## src/rtl/inst_fetch_unit.sv

```systemverilog
`default_nettype none
// ============================================================================
// inst_fetch_unit : fetches ROM words at the core PC, issues one per 3 cycles
// Revision 1.0
// ============================================================================
module inst_fetch_unit #(
    parameter int IMEM_DEPTH = 1024,
    parameter int AW         = 10,
    parameter int CNT_W      = 16
) (
    input  logic             clk_i,
    input  logic             rst_ni,
    input  logic             start_i,
    input  logic [CNT_W-1:0] exec_num_i,
    input  logic [31:0]      inst_addr_i,
    output logic             imem_en_o,
    output logic [AW-1:0]    imem_addr_o,
    input  logic [31:0]      imem_rdata_i,
    output logic             in_valid_o,
    output logic [31:0]      inst_o,
    output logic [CNT_W-1:0] issued_o,
    output logic             done_o,
    output logic             err_o
);

    localparam logic [31:0] DEPTH_W = 32'(IMEM_DEPTH);

    typedef enum logic [2:0] {
        S_IDLE  = 3'd0,
        S_CHECK = 3'd1,
        S_FETCH = 3'd2,
        S_ISSUE = 3'd3,
        S_DONE  = 3'd4,
        S_ERR   = 3'd5
    } state_e;

    state_e           state_q, state_d;
    logic [CNT_W-1:0] target_q, target_d;
    logic [CNT_W-1:0] issued_q, issued_d;
    logic             in_valid_q;
    logic [31:0]      inst_q;
    logic             done_q;
    logic             err_q;
    logic             addr_fault;

    assign addr_fault = (inst_addr_i[1:0] != 2'b00) ||
                        ({2'b00, inst_addr_i[31:2]} >= DEPTH_W);

    always_comb begin
        state_d     = state_q;
        target_d    = target_q;
        issued_d    = issued_q;
        imem_en_o   = 1'b0;
        imem_addr_o = '0;
        case (state_q)
            S_IDLE, S_DONE, S_ERR: begin
                if (start_i) begin
                    target_d = exec_num_i;
                    issued_d = '0;
                    state_d  = (exec_num_i == '0) ? S_DONE : S_CHECK;
                end
            end
            S_CHECK: begin
                if (addr_fault) begin
                    state_d = S_ERR;
                end else begin
                    imem_en_o   = 1'b1;
                    imem_addr_o = inst_addr_i[AW+1:2];
                    state_d     = S_FETCH;
                end
            end
            S_FETCH: state_d = S_ISSUE;
            S_ISSUE: begin
                // Saturate so an issued count can never wrap past the target
                if (issued_q != target_q) begin
                    issued_d = issued_q + CNT_W'(1);
                end
                state_d = ((issued_q + CNT_W'(1)) == target_q) ? S_DONE : S_CHECK;
            end
            default: state_d = S_IDLE;
        endcase
    end

    always_ff @(posedge clk_i) begin
        if (!rst_ni) begin
            state_q    <= S_IDLE;
            target_q   <= '0;
            issued_q   <= '0;
            in_valid_q <= 1'b0;
            inst_q     <= '0;
            done_q     <= 1'b0;
            err_q      <= 1'b0;
        end else begin
            state_q    <= state_d;
            target_q   <= target_d;
            issued_q   <= issued_d;
            // The captured word is only ever held for the ISSUE cycle
            in_valid_q <= (state_q == S_FETCH);
            inst_q     <= (state_q == S_FETCH) ? imem_rdata_i : 32'h0;
            done_q     <= (state_d == S_DONE);
            err_q      <= (state_d == S_ERR);
        end
    end

    assign in_valid_o = in_valid_q;
    assign inst_o     = inst_q;
    assign issued_o   = issued_q;
    assign done_o     = done_q;
    assign err_o      = err_q;

endmodule
`default_nettype wire

```

## config.mk

```make
export PLATFORM = ihp-sg13g2
export DESIGN_NAME = inst_fetch_unit
export DESIGN_NICKNAME = d
export VERILOG_FILES = /design/src/rtl/inst_fetch_unit.sv
export SDC_FILE = /design/constraint.sdc
export NUM_CORES = 1
export LEC_CHECK = 0
export CAP_MARGIN = 15
export CELL_PAD_IN_SITES_DETAIL_PLACEMENT = 1
export CELL_PAD_IN_SITES_GLOBAL_PLACEMENT = 2
export CORE_ASPECT_RATIO = 0.7
export CORE_MARGIN = 20
export CORE_UTILIZATION = 39
export CTS_CLUSTER_SIZE = 4
export DETAILED_ROUTE_END_ITERATION = 10
export DONT_BUFFER_PORTS = 1
export GPL_ROUTABILITY_DRIVEN = 0
export PLACE_DENSITY_LB_ADDON = 0.1
export SLEW_MARGIN = 20
export SYNTH_ARGS = -nofsm -noshare
export SYNTH_HDL_FRONTEND = slang
export SYNTH_SLANG_ARGS = --single-unit
export TNS_END_PERCENT = 1
```

## constraint.sdc

```tcl
create_clock -name clk_i -period 3 [get_ports clk_i]
set_input_delay 0.9 -clock clk_i [delete_from_list [all_inputs] [get_ports clk_i]]
set_output_delay 0.9 -clock clk_i [all_outputs]
set_load 0.02 [all_outputs]
```

## ihp-sg13g2_excerpts/config.mk

```make
# Some lines of ihp-sg13g2/config.mk
# A value set with ?= is a default, which the design's own settings replace.
export DONT_USE_CELLS += \
sg13g2_lgcp_1 \
sg13g2_sighold \
sg13g2_slgcp_1 \
sg13g2_dfrbp_2
export CORE_MARGIN ?= 17.5
export PLACE_DENSITY ?= 0.65
export MIN_ROUTING_LAYER    ?= Metal2
export MAX_ROUTING_LAYER    ?= Metal5
```

## ihp-sg13g2_excerpts/tech.lef

```lef
# Some lines of ihp-sg13g2/lef/sg13g2_tech.lef
LAYER Metal1
  TYPE ROUTING ;
  DIRECTION HORIZONTAL ;
  PITCH 0.42 ;
  WIDTH 0.16 ;
END Metal1
LAYER Metal2
  TYPE ROUTING ;
  DIRECTION VERTICAL ;
  PITCH 0.48 ;
  WIDTH 0.20 ;
END Metal2
LAYER Metal3
  TYPE ROUTING ;
  DIRECTION HORIZONTAL ;
  PITCH 0.42 ;
  WIDTH 0.20 ;
END Metal3
LAYER Metal4
  TYPE ROUTING ;
  DIRECTION VERTICAL ;
  PITCH 0.48 ;
  WIDTH 0.20 ;
END Metal4
LAYER Metal5
  TYPE ROUTING ;
  DIRECTION HORIZONTAL ;
  PITCH 0.42 ;
  WIDTH 0.20 ;
END Metal5
# Some lines of ihp-sg13g2/lef/sg13g2_stdcell.lef
SITE CoreSite
  CLASS CORE ;
  SIZE 0.48 BY 3.78 ;
END CoreSite
```

## ihp-sg13g2_excerpts/setRC.tcl

```tcl
# Some lines of ihp-sg13g2/setRC.tcl
# kohm/um and pF/um, for estimates until the routed wires are extracted.
set_layer_rc -layer Metal2 -resistance 2.53519E-03 -capacitance 1.69121E-04
set_layer_rc -layer Metal3 -resistance 1.54329E-03 -capacitance 1.82832E-04
set_layer_rc -layer Metal4 -resistance 6.31424E-04 -capacitance 1.66454E-04
set_layer_rc -layer Metal5 -resistance 6.84051E-04 -capacitance 8.57431E-05
set_wire_rc -signal -resistance 2.07259E-03 -capacitance 1.73072E-04
set_wire_rc -clock -resistance 2.48603E-03 -capacitance 1.44812E-04
```

## ihp-sg13g2_excerpts/cells.lib

```liberty
/* Parts of the Liberty data used for synthesis and timing (excerpt, values as in the source).
   Cells: for some kinds of gate, the type with the most instances after synthesis (run 1). Some
   cells of the worst setup path after layout (run 1) are included. Delay tables are given for some
   arcs of that path, cut to the rows and columns near its slews and loads. Other cells, attributes
   and tables are omitted. */
/* ihp-sg13g2/lib/sg13g2_stdcell_typ_1p20V_25C.lib */
library (sg13g2_stdcell_typ_1p20V_25C) {
  delay_model : table_lookup;
  capacitive_load_unit (1,pf);
  leakage_power_unit : "1pW";
  time_unit : "1ns";
  voltage_unit : "1V";
  nom_temperature : 25;
  nom_voltage : 1.2;
  operating_conditions (sg13g2_stdcell_typ_1p20V_25C) {
    process : 1;
    temperature : 25;
    voltage : 1.2;
  }
  lu_table_template (TIMING_DELAY_7x7ds1) {
    variable_1 : input_net_transition;
    variable_2 : total_output_net_capacitance;
  }
  cell (sg13g2_and2_1) {
    area : 9.072;
    cell_leakage_power : 137.61;
    pin (X) {
      direction : "output";
      function : "(A*B)";
      timing () {
        related_pin : "B";
        timing_sense : positive_unate;
        timing_type : combinational;
        cell_rise (TIMING_DELAY_7x7ds1) {
          index_1 ("0.0966, 0.174");
          index_2 ("0.001, 0.0234, 0.039");
          values ( \
            "0.101782, 0.171414, 0.21506", \
            "0.12286, 0.19369, 0.237393" \
          );
        }
      }
    }
    pin (A) {
      direction : "input";
      capacitance : 0.00254256;
    }
    pin (B) {
      direction : "input";
      capacitance : 0.00253612;
    }
  }
  cell (sg13g2_buf_1) {
    area : 7.2576;
    pin (X) {
      direction : "output";
      function : "A";
      timing () {
        related_pin : "A";
        timing_sense : positive_unate;
        timing_type : combinational;
        cell_rise (TIMING_DELAY_7x7ds1) {
          index_1 ("0.0966, 0.174");
          index_2 ("0.001, 0.0234, 0.039");
          values ( \
            "0.0829743, 0.149228, 0.192875", \
            "0.103788, 0.170779, 0.214343" \
          );
        }
      }
    }
    pin (A) {
      direction : "input";
      capacitance : 0.00226339;
    }
  }
  cell (sg13g2_dfrbpq_1) {
    area : 48.9888;
    cell_leakage_power : 510.516;
    pin (Q) {
      direction : "output";
      function : "IQ";
    }
    pin (CLK) {
      direction : "input";
      capacitance : 0.00276968;
    }
    pin (D) {
      direction : "input";
      capacitance : 0.00141962;
    }
    pin (RESET_B) {
      direction : "input";
      capacitance : 0.00508666;
    }
    ff (IQ,IQN) {
      clear : "RESET_B'";
      clocked_on : "CLK";
      next_state : "D";
    }
  }
  cell (sg13g2_nand3_1) {
    area : 9.072;
    cell_leakage_power : 87.1848;
    pin (Y) {
      direction : "output";
      function : "!(A*B*C)";
    }
    pin (A) {
      direction : "input";
      capacitance : 0.00287977;
    }
    pin (B) {
      direction : "input";
      capacitance : 0.00300949;
    }
    pin (C) {
      direction : "input";
      capacitance : 0.00297917;
    }
  }
  cell (sg13g2_nand4_1) {
    area : 10.8864;
    pin (Y) {
      direction : "output";
      function : "!(A*B*C*D)";
      timing () {
        related_pin : "C";
        timing_sense : negative_unate;
        timing_type : combinational;
        cell_fall (TIMING_DELAY_7x7ds1) {
          index_1 ("0.0966, 0.174");
          index_2 ("0.001, 0.0234, 0.039");
          values ( \
            "0.10484, 0.287102, 0.410026", \
            "0.122763, 0.31317, 0.436788" \
          );
        }
      }
    }
    pin (A) {
      direction : "input";
      capacitance : 0.00287103;
    }
    pin (B) {
      direction : "input";
      capacitance : 0.00301034;
    }
    pin (C) {
      direction : "input";
      capacitance : 0.00302907;
    }
    pin (D) {
      direction : "input";
      capacitance : 0.00299934;
    }
  }
  cell (sg13g2_nor2_1) {
    area : 7.2576;
    cell_leakage_power : 82.9235;
    pin (Y) {
      direction : "output";
      function : "!(A+B)";
    }
    pin (A) {
      direction : "input";
      capacitance : 0.00304068;
    }
    pin (B) {
      direction : "input";
      capacitance : 0.00291906;
    }
  }
  cell (sg13g2_nor4_1) {
    area : 10.8864;
    pin (Y) {
      direction : "output";
      function : "!(A+B+C+D)";
      timing () {
        related_pin : "A";
        timing_sense : negative_unate;
        timing_type : combinational;
        cell_rise (TIMING_DELAY_7x7ds1) {
          index_1 ("0.0186, 0.0966");
          index_2 ("0.001, 0.0234");
          values ( \
            "0.11587, 0.382602", \
            "0.141161, 0.408673" \
          );
        }
      }
    }
    pin (A) {
      direction : "input";
      capacitance : 0.00298675;
    }
    pin (B) {
      direction : "input";
      capacitance : 0.003003;
    }
    pin (C) {
      direction : "input";
      capacitance : 0.00297233;
    }
    pin (D) {
      direction : "input";
      capacitance : 0.00283259;
    }
  }
  cell (sg13g2_xnor2_1) {
    area : 14.5152;
    cell_leakage_power : 194.767;
    pin (Y) {
      direction : "output";
      function : "!(A^B)";
    }
    pin (A) {
      direction : "input";
      capacitance : 0.00562179;
    }
    pin (B) {
      direction : "input";
      capacitance : 0.00508831;
    }
  }
}
```

### Yosys cells after proc, flatten, opt, wreduce, memory -nomap -nowiden

Cells that the tools add are included.

| cells by class | value |
|---|---|
| $add $sub $neg | 1 |
| $mul | 0 |
| div/mod/pow operators | 0 |
| $lt $le $gt $ge | 1 |
| eq/ne operators | 11 |
| shift-type cells | 0 |
| multiplexer cells | 12 |
| bitwise logic cells | 0 |
| reduce and logical (&&, ||, !) cells | 9 |

Operators by type and width:

| operator | count |
|---|---|
| $mux 16 | 2 |
| $pmux 16 s2 | 1 |
| $ge 30x11->1 const B | 1 |
| $mux 10 | 2 |
| $add 16x1->16 const B | 1 |
| $eq 16x16->1 | 1 |
| $logic_not 16->1 | 1 |
| $ne 16x16->1 | 1 |
| $eq 3x3->1 const B | 4 |
| $mux 3 | 4 |
| $pmux 3 s4 | 1 |
| $eq 3x2->1 const B | 2 |
| $ne 2x2->1 const B | 2 |
| $reduce_and 2->1 | 2 |
| $reduce_bool 2->1 | 2 |
| $eq 3x1->1 const B | 1 |
| $logic_not 3->1 | 1 |
| $reduce_and 3->1 | 1 |
| $reduce_or 3->1 | 1 |
| $mux 1 | 2 |
| $logic_or 1x1->1 | 1 |

| storage, ports and cells | value |
|---|---|
| register bits after elaboration | 70 |
| bits in latches | 0 |
| memory bits (writable) | 0 |
| memory bits (read-only) | 0 |
| bits of input ports | 83 |
| output and inout port bits | 62 |
| logic and storage cells | 41 |
| memories kept | 0 |

### Longest topological paths before layout

Gate-level depths: netlist (run 1).

| depth | value |
|---|---|
| depth after elaboration | 5 |
| depth in mapped cells | 10 |
| depth with buffers taken out | 7 |

### Worst setup path after synthesis (run 1)

Ideal clock, no wire load.

| timing path | value |
|---|---|
| path type | input to output |
| start | input port inst_addr_i[16] |
| end | output port imem_addr_o[0] |
| arrival time | 1908 ps |
| required time | 2100 ps |
| path slack | 192 ps |
| stages | 6 |
| buffers on the path | 1 |
| path through | nor4_1 > nand4_1 > nor4_1 > and3_1 > buf_1 > and2_1 |

| between the ends | value |
|---|---|
| word-level cells in the longest chain between the ends | 4 |

RTL lines:

| what | line | source |
|---|---|---|
| from (decl) | 15 | `input logic [31:0] inst_addr_i,` |
| $ge 30x11->1 | 47 | `({2'b00, inst_addr_i[31:2]} >= DEPTH_W);` |
| $logic_or 1x1->1 | 46 | `assign addr_fault = (inst_addr_i[1:0] != 2'b00) \|\|` |
| $mux 10 | 64 | `if (addr_fault) begin` |
| $mux 10 | 55 | `case (state_q)` |
| to (decl) | 17 | `output logic [AW-1:0] imem_addr_o,` |

No other way between the ends.

### Worst setup path after layout (run 1)

| timing path | value |
|---|---|
| start | input port inst_addr_i[17] |
| end | output port imem_addr_o[4] |

Same word-level chain as after synthesis.

### The excerpt's cells in the synthesized netlist (run 1)

Cells by type:

| cell | count | total area (um^2) |
|---|---|---|
| dfrbpq_1 | 70 | 3429.2 |
| and2_1 | 57 | 517.1 |
| nor2_1 | 31 | 225.0 |
| xnor2_1 | 22 | 319.3 |
| nand3_1 | 17 | 154.2 |
| nand4_1 | 15 | 163.3 |
| buf_1 | 9 | 65.3 |
| nor4_1 | 8 | 87.1 |
| other types (24) | 141 | 1598.4 |
| all cells | 370 | 6558.9 |

### Slew, load and delay along the final worst setup path (run 1)

Extracted parasitics: loads include the wires, and delays are computed at the effective capacitance, not at the whole load.

| launch | value |
|---|---|
| path type | input to output |
| arrival at the input port | 0.9000 ns |

Arcs:

| cell | pins | edges | input wire delay (ns) | input slew (ns) | output load (pF) | arc delay (ns) |
|---|---|---|---|---|---|---|
| nor4_1 | A to Y | fall to rise | 0.0000 | 0.0001 | 0.0043 | 0.1496 |
| nand4_1 | C to Y | rise to fall | 0.0000 | 0.1344 | 0.0047 | 0.1442 |
| nor4_1 | D to Y | fall to rise | 0.0000 | 0.1044 | 0.0071 | 0.1713 |
| and3_1 | B to X | rise to rise | 0.0001 | 0.1798 | 0.0254 | 0.2372 |
| buf_1 | A to X | rise to rise | 0.0003 | 0.1153 | 0.0232 | 0.1538 |
| and2_1 | B to X | rise to rise | 0.0001 | 0.1014 | 0.0253 | 0.1777 |

| end of the path | value |
|---|---|
| arrival time | 1.9346 ns |
| required time | 2.1000 ns |
| path slack | 0.1654 ns |

==> metrics.md, run 1 <==
| Metric | Value |
|---|---|
| Post-CTS Setup Inserts | 0 |
| Setup WS post-layout | about 0.17 ns |
| Vias in the first global route | 2949 |
| Critical Setup Path Class | in -> out |
| Setup slack, reg-to-reg | between 1 and 1.5 ns |
| Core area | between 15000 and 20000 µm² |
| Critical path required time | 2.10 ns |
| Via count | 2659 |
| FF+latch count, synth | 70 |
| Slew @ Worst Pin | 0.643 ns |
| Top-Level Pins | roughly 150 |
| Layout area overhead | 19.0% |
| Final Max Slew Viols | 0 |
| Metal2 WL | 7130 µm |
| Fin. Hold Viols | 0 |
| Synth cell types | 32 |
| Reg2reg path depth | 8 |
| Gate Count Post-Synth | 370 |
| Synth Warn # | 1 |
| Tapcell Cnt | 0 |
| Period utilization | between 90% and 100% |
| Capturing point of the worst reg2reg path | done_o |
| Max-fanout violation count | 1 |
| Drt total wl | between 10000 and 15000 µm |
| Max_slew headroom | about three quarters |
| Fmax | between 300 and 400 MHz |
| Die Area | 29000 µm² |
| Clk sink count | 70 |
| Hold-fix buffers at CTS | 0 |
| PwrDens | 324 nW/µm² |
| Vert. Die Dim | 149 µm |
| Worst slack, placed | 0.108 ns |
| Maximum vdd drop | 2.98 mV |
| Gr busiest metal | Metal2 |
| # rows | 27 |
| CTS max path bufs | 2 |
| Syn avg cell area | 17.7 µm² |
| Run status | finished, violations left |
| Mapped Area | 6560 µm² |
| Port bufs | 0 |
| Antenna violations before repair | 0 |
| CTS tree | built |
| Clock Skew | 0.00484 ns |
| DRC Markers | 0 |
| RR Startpoint | issued_o[3] |
| DP HPWL | 12200 µm |
| Die W | about 200 µm |
| Via density | 5.66 |
| First-pass GRT wire length | 21800 µm |
| Routing usage on Metal3 | 12.7% |
| Type of the most critical hold path | reg -> reg |
| Largest net degree at the start of global routing | 19 |
| CTS-repair resized insts | 0 |
| Max Fanout on Critical Path | 7 |
| Clock-pin slew on the worst setup and hold paths | 0.03 ns |
| # nets final | 545 |
| GRT Total Usage | 6.96% |
| Setup_tns | 0 ns |
| Max_cap viols | 0 |
| Finish-stage setup viols | 0 |
| P_leak | 496 nW |
| Num CTS Buffers | 17 |
| Remaining Overflow, GRT | 0 |
| Initial DRC Count | 96 |
| Post-synth top flop | dfrbpq_1 |
| CP startpoint kind | primary input |
| Grt Metal2 use | about 15% |
| Worst setup path endpoint | imem_addr_o[4] |
| Antenna cells | 0 |
| Root buffer cell | buf_8 |
| Post-synthesis sequential area ratio | 52.3% |
| Fin crit period | 2.83 ns |
| Metal3 wire len | roughly 7500 µm |
| Failing checks | fanout limit |
| CP Data Arrival Time | about 1.9 ns |
| Avg WL per Cell | 31.3 µm |
| CP startpoint | inst_addr_i[17] |
| Critical Path Sink Type | output port |
| Metal4 wire length | 110 µm |
| Clock Latency Late Sink | 0.29 ns |
| Initial Util | 41.6% |
| H-tree depth | 4 |
| Fraction of layout cells with a size suffix above 1 | 4.68% |
| TritonRoute pass-1 iters | 4 |
| Final antenna-violating net count | 0 |
| Metal4 usage | 0% |
| RSZ-0062 raised after global routing | no |
-- cells by family after synthesis --
kind of cell	after synthesis	share of synthesized area, %
mux	12	3.32
buf+inv	28	4.12
compound gates	34	5.20
simple gates	191	27.4
xor+xnor	34	7.52
other cells	1	0.111
flops	70	52.3
-- power breakdown --
part	switching, mW	internal [mW]
Clock	0.329	0.806
Combinational	0.0530	0.0399
Sequential	0.0139	1.29
-- sequential cells by signal (all words and copies together), names as in the netlist --
register,count
inst_o,32
done_o,1
in_valid_o,1
err_o,1
target_q,16
state_q,3
issued_o,16
-- stage by stage --
step / hold slack [ns] / total power, mW / area, µm² / std cells / util (%)
after detailed placement: 0.355 / 1.40 / 7000 / 443 / 44.4
after global routing: 0.380 / 2.60 / 7810 / 470 / 49.5
after floorplan: 0.333 / 1.38 / 7060 / 439 / -
final: 0.360 / 2.53 / 7810 / 470 / 49.5
after global placement: 0.359 / 1.40 / 7000 / 443 / 44.4
after CTS: 0.363 / 2.55 / 7810 / 470 / 49.5
-- cells in the final DEF, fill, tap and decap left out --
master    Yosys  routed
mux2_1       12      12
dfrbpq_1     70      70
buf_1         9      20
and4_2        1       1
xnor2_1      22      22
nand2_1      17      17
a221oi_1      2       2
nor3_1        8       8
a22oi_1       3       3
nor3_2        1       1
buf_8         5       1
a21oi_1      12      12
nor2_1       31      31
nor2_2        1       1
tiehi         1      70
o21ai_1      13      13
or3_1         1       1
a21o_1        3       3
and2_1       57      57
buf_2         3       1
xor2_1       12      12
nand4_1      15      15
buf_16        0      16
inv_1        11      21
nor4_1        8       8
nor2b_1      10      10
or4_1         7       7
nand3b_1      1       1
nand3_1      17      17
and3_1        5       5
and4_1        6       6
a21oi_2       1       1
nand2b_1      5       5
-- critical path, stage by stage --
cell and delay (ns):
nor4_1 0.15, nand4_1 0.14, nor4_1 0.17, and3_1 0.24, buf_1 0.15, and2_1 0.18
-- metal layers --
metal / share of wire (%) / up-vias
Metal5: 0 / -
Metal4: 0.75 / 0
Metal3: 51 / 20
Metal2: 49 / 1199
Metal1: - / 1440
-- cell usage after synthesis (10+ instances only) --
cell type | number | area share [%]
dfrbpq_1 | 70 | 52
nand3_1 | 17 | 2.4
nand4_1 | 15 | 2.5
xnor2_1 | 22 | 4.9
a21oi_1 | 12 | 1.7
nor2_1 | 31 | 3.4
mux2_1 | 12 | 3.3
nand2_1 | 17 | 1.9
inv_1 | 11 | 0.91
nor2b_1 | 10 | 1.4
xor2_1 | 12 | 2.7
and2_1 | 57 | 7.9
o21ai_1 | 13 | 1.8
-- worst min-delay path by stage --
stage | from | slack, ns | end | cells past startpoint
after global routing | target_q[15] | 0.38 | target_q[15] | 3
final | target_q[12] | 0.36 | target_q[12] | 3
after floorplan | target_q[12] | 0.33 | target_q[12] | 3
after CTS | target_q[15] | 0.36 | target_q[15] | 3
after detailed placement | target_q[15] | 0.35 | target_q[15] | 3
after global placement | target_q[12] | 0.36 | target_q[12] | 3
-- area by class of cell --
type / count / area [µm²]
Inverter: 11 / 59.9
Clock inverter: 10 / 54.4
Timing Repair Buffer: 21 / 154
Tie cell: 70 / 508
Sequential cell: 70 / 3430
Clock buffer: 17 / 749
Fill cell: 1051 / 7970
Multi-Input combinational cell: 271 / 2850
Note: power is estimated with default switching activity, not from simulation.
==> run 2, diff against run 1 <==
CORE_MARGIN = 24   (was 20)
CORE_UTILIZATION = 36   (was 39)
clock period = 2.55 ns   (was 3 ns; I/O delays follow)
==> run 2 against run 1 <==
  * The flow still finishes with violations (fanout limit)
  * Combinational power up 19%
  * Final cell count up 0.21%
  * Global-route usage down 0.47 points
  * Die area up 16%
  * Cell area up 1.1%
  * Flip-flop and latch count unchanged
  * Critical path type unchanged
  * Highest routed layer unchanged
==> metrics.md, run 2 (same netlist as run 1, synthesis figures left out) <==
| Metric | Value |
|---|---|
| Run status | finished, violations left |
| Failing checks | fanout limit |
| Slew @ Worst Pin | 0.385 ns |
| DP HPWL | 13500 µm |
| Capturing point of the worst reg2reg path | done_o |
| CTS max path bufs | 2 |
| Avg WL per Cell | 34.2 µm |
| Fin Hold WS | 0.366 ns |
| Maximum vdd drop | 9.45 mV |
| Die Area | approximately 34000 µm² |
| Antenna cells | 0 |
| Fraction of layout cells with a size suffix above 1 | 8.07% |
| Post-Route Utilization | between 40% and 50% |
| Via count | around 2700 |
| Critical Setup Path Class | in -> out |
| Vert. Die Dim | 161 µm |
| Critical path required time | 1.79 ns |
| Root buffer cell | buf_8 |
| Max_cap viols | 0 |
| Fmax | between 400 and 500 MHz |
| Setup WS post-layout | 0.118 ns |
| Flip-flop count of the largest register after layout | 32 |
| Most used cell along the critical path | nor4_2 |
| CP startpoint | inst_addr_i[22] |
| Tapcell Cnt | 0 |
| Post-CTS Setup Inserts | 0 |
| Layout area overhead | 20.4% |
| Top-Level Pins | 145 |
| # rows | 29 |
| Total chip power | 2.98 mW |
| Fin crit period | 2.43 ns |
| Antenna violations before repair | 0 |
| Core area | 17700 µm² |
| Die W | 209 µm |
| CP startpoint kind | primary input |
| Type of the most critical hold path | reg -> reg |
| First-pass GRT wire length | between 20000 and 25000 µm |
| Worst setup path endpoint | imem_addr_o[7] |
| Final antenna-violating net count | 0 |
| Clk sink count | 70 |
| Most frequent cells in the layout | 70 x dfrbpq_1, 70 x tiehi, 47 x and2_1 |
| Design Area, Final | between 7000 and 8000 µm² |
| H-tree depth | 4 |
| Clock Skew | 0.00585 ns |
| Num CTS Buffers | 17 |
| Reg2reg path depth | 7 |
| Worst slack, placed | -0.0450 ns |
| Fin. Hold Viols | 0 |
| Drt total wl | approximately 16000 µm |
| DRC Markers | 0 |
| Setup slack, reg-to-reg | 0.71 ns |
| Largest net degree at the start of global routing | 19 |
| Initial Util | 37.1% |
| CTS tree | built |
| Via density | 5.65 |
| Max-fanout violation count | 1 |
| Critical-path top delay cell | nor4_2 |
| TritonRoute pass-1 iters | 4 |
| PwrDens | 378 nW/µm² |
| Max Fanout on Critical Path | 8 |
| Hold depth | 3 |
| Critical Path Sink Type | output port |
| RR Startpoint | issued_o[5] |
| Placed Area | 7010 µm² |
| Period utilization | a little over nine tenths |
| Finish-stage setup viols | 0 |
| Vias in the first global route | 3009 |
| Remaining Overflow, GRT | 0 |
| P_leak | 611 nW |
| CP Cell Sequence | nor4_2, nand4_1, nor4_2, and3_1, buf_4, and2_2 |
| # nets final | ~550 |
| Max_slew headroom | 84.6% |
| Slowest stage delay, CP | 0.19 ns |
| Fill cells | 1201 |
| CP Data Arrival Time | around 1.7 ns |
| Clock-pin slew on the worst setup and hold paths | around 0.03 ns |
| Final Max Slew Viols | 0 |
| GRT Total Usage | around 6.5% |
| Initial DRC Count | 99 |
| Clock Latency Late Sink | around 0.30 ns |
| Port bufs | 0 |
| RSZ-0062 raised after global routing | no |
==> run 2: changes by cell type in the layout (fill, tap and decap cells not counted) <==
cell | before | now
and2_1 | 57 | 47
buf_4 | 0 | 1
nor4_2 | 0 | 5
nor4_1 | 8 | 3
and2_2 | 0 | 10
==> run 2: worst min path at each step <==
stage,from,slack (ns),endpoint
after global routing,target_q[15],0.39,target_q[15]
after global placement,target_q[12],0.35,target_q[12]
after CTS,target_q[12],0.37,target_q[12]
after detailed placement,target_q[12],0.36,target_q[12]
after floorplan,target_q[12],0.33,target_q[12]
final,target_q[15],0.37,target_q[15]
==> run 2: layout make-up <==
cell class	instances	area, µm²	area share, %
flip-flops and latches	70	3430	43.4
multi-input cells	271	2920	37.0
clock buffers	17	749	9.49
tie cells	70	508	6.44
repair buffers	22	169	2.14
inverters	11	59.9	0.758
clock inverters	10	54.4	0.689
==> run 2: power by group <==
group / switching [mW] / internal [mW] / total, mW
clock: 0.395 / 0.949 / 1.34
sequential: 0.0158 / 1.51 / 1.53
combinational: 0.0635 / 0.0473 / 0.111
total: 0.474 / 2.51 / 2.98
==> run 2: repair_timing <==
action                     CTS  global route
pin swaps                    0             5
setup endpoints to repair    8            10
hold buffers                 0             0
resized for setup            1            16
==> run 2: per-layer routing <==
metal | routed length (µm) | track usage (%) | up-vias | part of all wire (%)
Metal5 | 0 | 0 | - | 0
Metal4 | 1 | 0 | 0 | 0.0062
Metal3 | 7760 | 11.4 | 2 | 48
Metal2 | 8360 | 14.9 | 1210 | 52
Metal1 | - | - | 1450 | -
==> run 2: critical path: cells and delay by family <==
family,cells,cell delay (ns)
AND/OR/NAND/NOR,5,0.79
buffers and inverters,1,0.11
==> run 2: metrics by stage <==
stage / TNS, ns / std cells
3_3_place_gp: 0 / 444
4_1_cts: 0 / 471
6_report: 0 / 471
5_1_grt: 0 / 471
2_1_floorplan: 0 / 439
3_5_place_dp: -0.297 / 444
